--- src/rtl/ir_packet_receiver.sv ---
// IR packet receiver: start, car-select and four command marks decoded into COMMAND_OUT; IR_RX_ERRCNT_EN adds an error counter at 0x92.
// Latency: 1 cycle from the synchronized final falling edge; no backpressure (pulses are fire-and-forget, bus data registered).
module ir_packet_receiver #(
  parameter int CLOCK_RATIO    = 1250,
  parameter int START_BURST    = 88,
  parameter int CARSEL_BURST   = 22,
  parameter int GAP            = 40,
  parameter int ASSERT_BURST   = 44,
  parameter int DEASSERT_BURST = 22,
  parameter int TOL            = 6
) (
  input  logic       CLK,
  input  logic       RST,
  input  logic       IR_IN,
  input  logic [7:0] ADDR_IN,
  input  logic       BUS_RE,
  output logic [7:0] DATA_OUT,
  output logic [3:0] COMMAND_OUT,
  output logic       CMD_VALID,
  output logic       PKT_ERR
);

  localparam int PW = (CLOCK_RATIO > 1) ? $clog2(CLOCK_RATIO) : 1;
  localparam logic [PW-1:0] PRESC_MAX = PW'(CLOCK_RATIO - 1);
  localparam int MARK_MAX  = START_BURST + TOL;
  localparam int SPACE_MAX = GAP + TOL;

  typedef enum logic [1:0] {
    IDLE  = 2'd0,
    MARK  = 2'd1,
    SPACE = 2'd2
  } state_t;

  logic          ir_s1, ir_s2, ir_d;
  logic          ir_rise, ir_fall, ir_edge;
  logic [PW-1:0] presc;
  logic          tick;
  logic [7:0]    width, width_nxt;
  state_t        state;
  logic [2:0]    field;
  logic [3:0]    cmd_sr;
  logic          wait_low;
  logic          new_flag;
  logic          hit1, hit0, mark_ok, space_ok, mark_over, space_over;
  logic          rd_cmd;

  function automatic logic near(input logic [7:0] w, input int len);
    int d;
    d = int'(w) - len;
    return (d >= -TOL) && (d <= TOL);
  endfunction

  always_ff @(posedge CLK) begin
    if (!RST) begin
      ir_s1 <= 1'b0;
      ir_s2 <= 1'b0;
      ir_d  <= 1'b0;
    end else begin
      ir_s1 <= IR_IN;
      ir_s2 <= ir_s1;
      ir_d  <= ir_s2;
    end
  end

  assign ir_rise = ir_s2 & ~ir_d;
  assign ir_fall = ~ir_s2 & ir_d;
  assign ir_edge = ir_rise | ir_fall;
  assign tick    = (presc == PRESC_MAX);

  always_ff @(posedge CLK) begin
    if (!RST) begin
      presc <= '0;
    end else if (ir_edge || tick) begin
      presc <= '0;
    end else begin
      presc <= presc + 1'b1;
    end
  end

  // width_nxt already counts a tick landing in this cycle, so an edge sees the full width
  always_comb begin
    width_nxt = width;
    if (tick && (width != 8'hFF)) begin
      width_nxt = width + 8'd1;
    end
  end

  always_ff @(posedge CLK) begin
    if (!RST) begin
      width <= 8'd0;
    end else if (ir_edge) begin
      width <= 8'd0;
    end else begin
      width <= width_nxt;
    end
  end

  always_comb begin
    hit1 = near(width_nxt, ASSERT_BURST);
    hit0 = near(width_nxt, DEASSERT_BURST);
    case (field)
      3'd0:    mark_ok = near(width_nxt, START_BURST);
      3'd1:    mark_ok = near(width_nxt, CARSEL_BURST);
      default: mark_ok = hit1 ^ hit0;
    endcase
    space_ok   = near(width_nxt, GAP);
    mark_over  = tick && (int'(width_nxt) > MARK_MAX);
    space_over = tick && (int'(width_nxt) > SPACE_MAX);
  end

  always_ff @(posedge CLK) begin
    if (!RST) begin
      state       <= IDLE;
      field       <= 3'd0;
      cmd_sr      <= 4'd0;
      wait_low    <= 1'b0;
      COMMAND_OUT <= 4'd0;
      CMD_VALID   <= 1'b0;
      PKT_ERR     <= 1'b0;
    end else begin
      CMD_VALID <= 1'b0;
      PKT_ERR   <= 1'b0;
      case (state)
        IDLE: begin
          // an aborted packet may still hold IR high; never re-decode its tail
          if (wait_low) begin
            if (!ir_s2) wait_low <= 1'b0;
          end else if (ir_rise) begin
            state <= MARK;
            field <= 3'd0;
          end
        end
        MARK: begin
          if (ir_fall) begin
            if (!mark_ok) begin
              PKT_ERR  <= 1'b1;
              state    <= IDLE;
              field    <= 3'd0;
              wait_low <= 1'b1;
            end else if (field == 3'd5) begin
              COMMAND_OUT <= {hit1, cmd_sr[3:1]};
              CMD_VALID   <= 1'b1;
              state       <= IDLE;
              field       <= 3'd0;
            end else begin
              if (field >= 3'd2) cmd_sr <= {hit1, cmd_sr[3:1]};
              state <= SPACE;
            end
          end else if (mark_over) begin
            PKT_ERR  <= 1'b1;
            state    <= IDLE;
            field    <= 3'd0;
            wait_low <= 1'b1;
          end
        end
        SPACE: begin
          if (ir_rise) begin
            if (space_ok) begin
              field <= field + 3'd1;
              state <= MARK;
            end else begin
              PKT_ERR  <= 1'b1;
              state    <= IDLE;
              field    <= 3'd0;
              wait_low <= 1'b1;
            end
          end else if (space_over) begin
            PKT_ERR  <= 1'b1;
            state    <= IDLE;
            field    <= 3'd0;
            wait_low <= 1'b1;
          end
        end
        default: begin
          state <= IDLE;
          field <= 3'd0;
        end
      endcase
    end
  end

  assign rd_cmd = BUS_RE && (ADDR_IN == 8'h91);

  always_ff @(posedge CLK) begin
    if (!RST) begin
      new_flag <= 1'b0;
    end else if (CMD_VALID) begin
      new_flag <= 1'b1;
    end else if (rd_cmd) begin
      new_flag <= 1'b0;
    end
  end

`ifdef IR_RX_ERRCNT_EN
  logic       rd_err;
  logic [3:0] err_cnt;

  assign rd_err = BUS_RE && (ADDR_IN == 8'h92);

  always_ff @(posedge CLK) begin
    if (!RST) begin
      err_cnt <= 4'd0;
    end else if (rd_err) begin
      err_cnt <= PKT_ERR ? 4'd1 : 4'd0;
    end else if (PKT_ERR && (err_cnt != 4'hF)) begin
      err_cnt <= err_cnt + 4'd1;
    end
  end

  always_ff @(posedge CLK) begin
    if (!RST) begin
      DATA_OUT <= 8'h00;
    end else if (rd_cmd) begin
      DATA_OUT <= {new_flag, 3'b000, COMMAND_OUT};
    end else if (rd_err) begin
      DATA_OUT <= {4'h0, err_cnt};
    end else begin
      DATA_OUT <= 8'h00;
    end
  end
`else
  always_ff @(posedge CLK) begin
    if (!RST) begin
      DATA_OUT <= 8'h00;
    end else if (rd_cmd) begin
      DATA_OUT <= {new_flag, 3'b000, COMMAND_OUT};
    end else begin
      DATA_OUT <= 8'h00;
    end
  end
`endif

endmodule

--- config.mk ---
export PLATFORM = asap7
export DESIGN_NAME = ir_packet_receiver
export DESIGN_NICKNAME = d
export VERILOG_FILES = /design/src/rtl/ir_packet_receiver.sv
export SDC_FILE = /design/constraint.sdc
export NUM_CORES = 1
export LEC_CHECK = 0
export CORE_ASPECT_RATIO = 2
export CORE_UTILIZATION = 57
export CORNER = TC
export DETAILED_ROUTE_END_ITERATION = 10
export DONT_BUFFER_PORTS = 1
export HOLD_SLACK_MARGIN = 5.0
export PLACE_DENSITY = 0.78
export SLEW_MARGIN = 20
export SYNTH_ARGS = -nofsm -noshare
export SYNTH_HDL_FRONTEND = slang
export SYNTH_SLANG_ARGS = --single-unit
--- constraint.sdc ---
# times in ps, capacitances in fF
create_clock -name CLK -period 430 [get_ports CLK]
set_input_delay 21.5 -clock CLK [delete_from_list [all_inputs] [get_ports CLK]]
set_output_delay 21.5 -clock CLK [all_outputs]
set_load 2 [all_outputs]
==> results of run 1 <==
sequential cells by signal, summed over array words and instances (netlist names):
name         cells
wait_low         1
COMMAND_OUT      4
CMD_VALID        1
state            2
ir_d             1
presc           11
cmd_sr           3
ir_s2            1
ir_s1            1
DATA_OUT         5
width            8
PKT_ERR          1
new_flag         1
field            3
final timing paths:
path,to,startpoint,slack [ps],cells past startpoint
hold / removal,DATA_OUT[2],ADDR_IN[1],6,4
setup / recovery,COMMAND_OUT[0],presc[1],10,11
setup reg to reg,COMMAND_OUT[0],presc[1],10,11
hold reg to reg,ir_s2,ir_s1,48,1
worst min-delay path, delay by kind of cell:
family | cells | cell delay, ps
buf+inv | 2 | 27
simple gates | 2 | 34
repair_timing:
action / CTS / global route
hold buffers: 7 / 1
resized for setup: 0 / 3
endpoints found under the hold margin: 24 / 1
setup endpoints to repair: 0 / 5
where the power goes:
part	switching, mW	internal, mW	total [mW]
clock	0.0446	0.0472	0.0918
sequential	0.00224	0.121	0.123
combinational	0.0104	0.00968	0.0201
layer usage:
layer | track usage, % | vias up
M3 | 26.7 | 126
M1 | - | 1167
M4 | 1.82 | 42
M5 | 5.42 | 0
M2 | 12.8 | 1553
M6 | 0 | 0
M7 | 0 | -
synthesized netlist by cell type:
master	number
AND2x2_ASAP7_75t_R	25
AND3x1_ASAP7_75t_R	29
AND4x1_ASAP7_75t_R	9
AND5x1_ASAP7_75t_R	2
AND5x2_ASAP7_75t_R	1
AO211x2_ASAP7_75t_R	1
AO21x1_ASAP7_75t_R	10
AO221x1_ASAP7_75t_R	1
AO31x2_ASAP7_75t_R	3
AO32x2_ASAP7_75t_R	1
AOI211x1_ASAP7_75t_R	1
AOI221x1_ASAP7_75t_R	1
BUFx2_ASAP7_75t_R	10
BUFx3_ASAP7_75t_R	2
BUFx6f_ASAP7_75t_R	4
DFFHQNx1_ASAP7_75t_R	43
INVx1_ASAP7_75t_R	42
NAND2x1_ASAP7_75t_R	21
NAND3x1_ASAP7_75t_R	1
NOR2x1_ASAP7_75t_R	8
NOR3x1_ASAP7_75t_R	3
OA211x2_ASAP7_75t_R	15
OA21x2_ASAP7_75t_R	18
OA31x2_ASAP7_75t_R	8
OAI21x1_ASAP7_75t_R	8
OAI22x1_ASAP7_75t_R	2
OR2x2_ASAP7_75t_R	7
OR3x1_ASAP7_75t_R	19
OR4x1_ASAP7_75t_R	13
OR5x1_ASAP7_75t_R	3
TIELOx1_ASAP7_75t_R	1
XNOR2x1_ASAP7_75t_R	3
XNOR2x2_ASAP7_75t_R	4
XOR2x2_ASAP7_75t_R	1
area by class of cell:
class | count | area, um^2
multi-input combinational | 218 | 23.7
fill | 370 | 22.9
sequential | 43 | 12.6
timing repair buffer | 34 | 2.92
tap | 86 | 2.51
inverter | 42 | 1.84
clock buffer | 6 | 0.948
clock inverter | 2 | 0.204
tie | 3 | 0.131
metrics by stage:
step | std cells | area [um^2] | power [mW] | worst slack, ps | utilization [%]
after floorplan | 322 | 39.6 | 0.145 | 0.477 | -
after global placement | 418 | 42.9 | 0.146 | 18.6 | 63.4
after detailed placement | 418 | 42.9 | 0.146 | 13.6 | 63.4
after CTS | 433 | 44.6 | 0.235 | 8.43 | 65.9
after global routing | 434 | 44.8 | 0.239 | 0.529 | 66.1
final | 434 | 44.8 | 0.235 | 9.72 | 66.1
cells by family after synthesis:
| group | after synthesis | share of synthesized area (%) |
|---|---|---|
| XOR/XNOR | 8 | 3.35 |
| flip-flops | 43 | 31.7 |
| AO/OA/AOI/OAI | 69 | 22.8 |
| other | 1 | 0.111 |
| buffers and inverters | 58 | 8.40 |
| AND/OR/NAND/NOR | 141 | 33.6 |
layout by cell type, fill, tap and decap left out, drive strengths merged, types with 2 or more instances in the layout:
master	instances
INV	44
DFFHQN	43
BUF	40
AND3	29
AND2	25
NAND2	21
OR3	19
OA21	18
OA211	15
OR4	13
AO21	10
AND4	9
OA31	8
OAI21	8
NOR2	8
OR2	7
XNOR2	7
OR5	3
NOR3	3
AO31	3
TIELO	3
AND5	3
OAI22	2
==> results summary, run 1 <==
The cell family contributing the most delay on the critical path is simple AND/OR/NAND/NOR gates. The number of buffers on the longest clock path came out at 2. The cell area that synthesis handed to floorplanning was 39.6 um^2. The flow ran to the end, and the final reports show no timing, DRC or antenna violations. The areal power density over the cells is 5250 mW/mm^2. Entering global routing, the biggest net connects 24 pins.

The layout net count is 359. The row count came out at 43. The die covers 109 um^2. Ranked by total cell area, the synthesized netlist is headed by DFFHQNx1_ASAP7_75t_R (32%), AND3x1_ASAP7_75t_R (6.4%), AND2x2_ASAP7_75t_R (5.5%). After global routing the overflow that remains totals 0. In the final routing, the length of wire on M2 measures 206 um.

The overall via count from detail_route is 2888. Counting every instance in the synthesized netlist gives 320. Setup repair after global routing left no endpoint under its margin. The count of different cell masters after synthesis is 34. Summed over all failing endpoints, the final setup total negative slack is 0 ps. VDD sags by at most 4510 uV.

The worst setup path is launched from a flop. The critical path data required time came out at 486 ps. STA classifies the critical path endpoint as a flop. The hold violation total from the final report is 0.

The critical path is of the reg2reg type. Of all cell types, the one taking the most synthesized area is DFFHQNx1_ASAP7_75t_R. The vertical die dimension came out at 13.8 um. The clock transition at the registers of the reported paths came out at 28 ps. The placeable core region came out at 67.7 um^2. The number of top-level design ports came out at 26. In this run, synthesis produced a sequential element count of 43. The aggregate global-route resource usage came out at 9.99%. The analysis attributes to cell leakage a power of 43.8 nW.

Derived from the worst setup path, the maximum achievable clock frequency is 2380 MHz. The DRC marker count from the first detailed-route iteration came out at 45. The max-slew violation count came out at 0. The fraction of post-synthesis cell area in the top cell type by area is 31.7%. The number of buffers and inverters on the critical path is 2. The largest incremental delay on the critical path came out at 64 ps.

Among all stages on the critical path, the largest delay is contributed by DFFHQNx1_ASAP7_75t_R. The post-synthesis sequential area ratio came out at 31.7%. Buffers added to address setup during post-CTS repair amount to 0.

The routed length per placed instance is 1.94 um. The number of port buffers is 0. The number of sinks driven by the clock tree is 43. The final estimated routing congestion in global placement is 0.582. Signal routing reaches up to M5. Counting I/O delays and the setup requirement, the final critical path takes 420 ps. The data arrival time at the worst-slack endpoint came out at 476 ps. The clock root buffer is BUFx4_ASAP7_75t_R. The remaining max-slew budget at the tightest pin came out at 70.9%. The number of warnings reported in the yosys synthesis log is 1. The aggregate routed wire length came out at 841 um. The total length of routed M4 wires is 35 um. After detailed routing, the M3 layer carries 540 um of wire. The final critical-path share of the clock period came out at 97.7%.

The transition time of the tightest slew-check pin came out at 93.0 ps. The first-pass GRT wire length came out at 1340 um. The max-cap violation count came out at 0. The clock reaches the later pin of the worst-skew pair after 59 ps.

The clock tree from TritonCTS is done. On the final layout, the worst hold slack is 6.44 ps. The diode insertion count for antenna repair came out at 0. The synthesis-to-finish area growth came out at 13.2%. The HPWL after detailed placement came out at 706 um. The number of vias per cell after detailed routing is 6.65. The final antenna-violating net count is 0. In this run the worst hold path is classified as in2reg. The maximum clock skew at final layout is 3.50 ps. The setup violation total in the final timing report came out at 0. The H-tree depth is 2. The die outline width is 7.89 um. The initial standard-cell utilization of the core is 58.4%.

Traced cell by cell, the critical path runs through NAND2x1, OR5x1, BUFx6f, OA31x2, OR3x1, AO21x1, XNOR2x2, AOI221x1, BUFx3, OR4x1, OA211x2. The number of global-route vias before repair is 2920. The post-synthesis area per instance is 0.124 um^2. The DRC violation count after routing is 0.

The number of iterations in the first detailed-routing pass came out at 4. In the final layout, the share of cells above drive strength 1 is 36.8%. The largest fanout on the critical path came out at 8.

The CTS buffer count is 5.
No activity file was read; power rests on OpenSTA's default activity.
==> run 2: changes to the inputs <==
--- a/config.mk
+++ b/config.mk
@@ -5,7 +5,7 @@
 export SDC_FILE = /design/constraint.sdc
 export NUM_CORES = 1
 export LEC_CHECK = 0
-export CORE_ASPECT_RATIO = 2
+export CORE_ASPECT_RATIO = 0.5
 export CORE_UTILIZATION = 57
 export CORNER = TC
 export DETAILED_ROUTE_END_ITERATION = 10
==> run 2 against run 1 <==
  * Setup slack got worse by 0.43 ps
  * Cell count fell by 11%
  * Sequential power barely moved
  * Wire length fell by 12%
  * Sequential share of layout area rose by 0.88 points
  * Global-route usage fell by 1.2 points
  * Hold slack improved by 1.0 ps
  * Power rose by 1.6%
  * Utilization fell by 0.87 points
  * Combinational power barely moved
  * Final area fell by 3.2%
  * Critical path type unchanged
  * Largest cell class unchanged
  * Largest power group unchanged
  * Highest routed layer unchanged
==> results summary, run 2 (synthesized netlist as in run 1, its figures left out) <==
Max-cap violations in this run came to 0. The areal power density over the cells came out at 5500 mW/mm^2. The number of standard cells in the final layout excluding fillers is 388. Derived from the worst setup path, the maximum achievable clock frequency is 2380 MHz. Counting every sink on the clock net gives 43. The initial standard-cell utilization of the core came out at 59.5%. The top register by number of flip-flops is presc. The number of port buffers is 0. For this run, the post-layout net count is 357. The DRC violation count after routing is 0.

The overall power after layout came out at 0.239 mW. The row count came out at 21. The total length of routed M4 wires is 57 um.

The hold violation total from the final report came to 0. The number of vias per cell after detailed routing came out at 7.41. The M2 wire length came out at 286 um.

The worst setup slack after placement came out at 6.49 ps. Once detailed placement completed, the half-perimeter wirelength came to 567 um. Combinational logic burns 8.5% of the power.

The floorplan step set the die height to 7.89 um. The die footprint is 109 um^2. The final cell utilization of the core came out at 65.2%. The worst ir drop on vdd is 2390 uV. The run finished with clean final reports.

STA classifies the critical path endpoint as a flop. The tree is rooted in a BUFx4_ASAP7_75t_R. The analysis attributes to cell leakage a power of 43.4 nW. The critical path data required time came out at 484 ps. The DRC marker count from the first detailed-route iteration came out at 50. The transition time of the tightest slew-check pin came out at 89.7 ps.

TritonCTS built the clock tree. Once placement completed, the tool counted placed cells totaling 371. The final antenna-violating net count came out at 0. The wire length on M3 came out at 387 um. Relative to the synthesized area, the layout overhead comes to 9.58%. The aggregate global-route resource usage came out at 8.78%. The global routing's busiest layer is M3. The library cell used most frequently in the layout, excluding fill and tap cells, is DFFHQNx1_ASAP7_75t_R. The number of buffers on the longest clock path is 2. From left edge to right edge, the die measures 13.8 um. The H-tree depth came out at 2. The placeable core region is 66.4 um^2.

The worst setup path is of the reg2reg kind. Dividing the detail-routed wire length by the instance count gives 1.90 um. The cell area after placement came out at 41.4 um^2. The fraction of power spent switching nets is 21.7%. The worst hold slack is 7.45 ps. The M2 layer usage reported by global route came out at 17.6%. The final critical-path share of the clock period came out at 97.8%. The aggregate routed wire length came out at 738 um.

In the global route stage, M3 resource usage came out at 20.4%. The remaining max-slew budget at the tightest pin came out at 72.0%. Along the worst path, the maximum fanout reaches 9. The share of total power dissipated in the clock network is 40.0%. The total overflow reported by the global router came out at 0. Setup slack on the critical path of the routed design comes to 9.29 ps. The number of global-route vias before repair came out at 2687. The max-slew violation count came out at 0. In the global route stage, M4 resource usage came out at 2.90%. The share of post-route cells with drive strength above 1 is 36.7%. For this design the total switching power over the nets is 0.0518 mW.

The post-route cell area came out at 43.3 um^2. Clock-pin slew was measured on the worst setup and hold paths at 25 ps. The maximum clock skew at final layout is 3.40 ps. The maximum number of pins on one net before global-route repair came out at 23. The clock period minus worst slack came out at 421 ps. The largest registers in the layout are presc x11, width x8, DATA_OUT x5. The first global-routing pass estimated 1210 um of wire. Detailed routing inserted a total of 2875 vias.

In this run the worst hold path is classified as in2reg. Internal power comes to 0.187 mW. The post-route setup TNS is 0 ps. The diode insertion count for antenna repair came out at 0. The setup violation total in the final timing report is 0.

Leaving out fill and tap cells, the most frequent cells in the layout are DFFHQNx1_ASAP7_75t_R (43), INVx1_ASAP7_75t_R (42), AND3x1_ASAP7_75t_R (28). The CTS buffer count is 5. The worst-skew pair later-pin latency is 58 ps.

The number of flip-flops under the largest register name is 11. The number of iterations in the first detailed-routing pass is 3. The data arrival time at the worst-slack endpoint is 475 ps. The share of total power dissipated in sequential elements is 51.5%.

26 I/O pins were placed. Setup repair after global routing left no endpoint under its margin. The worst setup path is launched from a flop. The final estimated routing congestion in global placement came out at 0.579.
[run 2: path summary, 6_finish.rpt]
path,from,end,slack (ps),cells past startpoint
setup / recovery,presc[8],COMMAND_OUT[2],9,10
hold / removal,ADDR_IN[1],DATA_OUT[0],7,4
setup reg to reg,presc[8],COMMAND_OUT[2],9,10
hold reg to reg,ir_s1,ir_s2,49,1
[run 2: metal layers]
layer / part of all wire [%] / vias up
M2: 39 / 1574
M7: 0 / -
M5: 0.95 / 0
M4: 7.7 / 11
M1: - / 1163
M6: 0 / 0
M3: 52 / 127
[run 2: critical path, cell delays in order (launching register included)]
cell	delay, ps
DFFHQNx1_ASAP7_75t_R	66
NAND2x1_ASAP7_75t_R	12
OR5x2_ASAP7_75t_R	75
OA31x2_ASAP7_75t_R	39
OA211x2_ASAP7_75t_R	39
OR3x1_ASAP7_75t_R	29
OA211x2_ASAP7_75t_R	39
AOI221x1_ASAP7_75t_R	22
BUFx3_ASAP7_75t_R	30
NOR3x1_ASAP7_75t_R	23
OA211x2_ASAP7_75t_R	41
[run 2: power groups by stage]
stage	Sequential [mW]	Combinational (mW)	Clock, mW
after global placement	0.128	0.0181	0
final	0.123	0.0203	0.0955
after floorplan	0.128	0.0178	0
after global routing	0.123	0.0211	0.100
after detailed placement	0.128	0.0184	0
after CTS	0.123	0.0201	0.0963
[run 2: final cells by class]
type | count | area [um^2]
clock buffers | 8 | 1.22
inverters | 42 | 1.84
fillers | 327 | 23.1
multi-input cells | 218 | 23.7
well taps | 42 | 1.22
tie cells | 3 | 0.131
flip-flops and latches | 43 | 12.5
repair buffers | 32 | 2.70
[run 2: timing repair]
| action | CTS | global route |
|---|---|---|
| endpoints found under the setup margin | 0 | 6 |
| hold buffers | 7 | 0 |
| gates resized for setup | 0 | 3 |
| endpoints found under the hold margin | 24 | 0 |
| setup buffers | 0 | 2 |
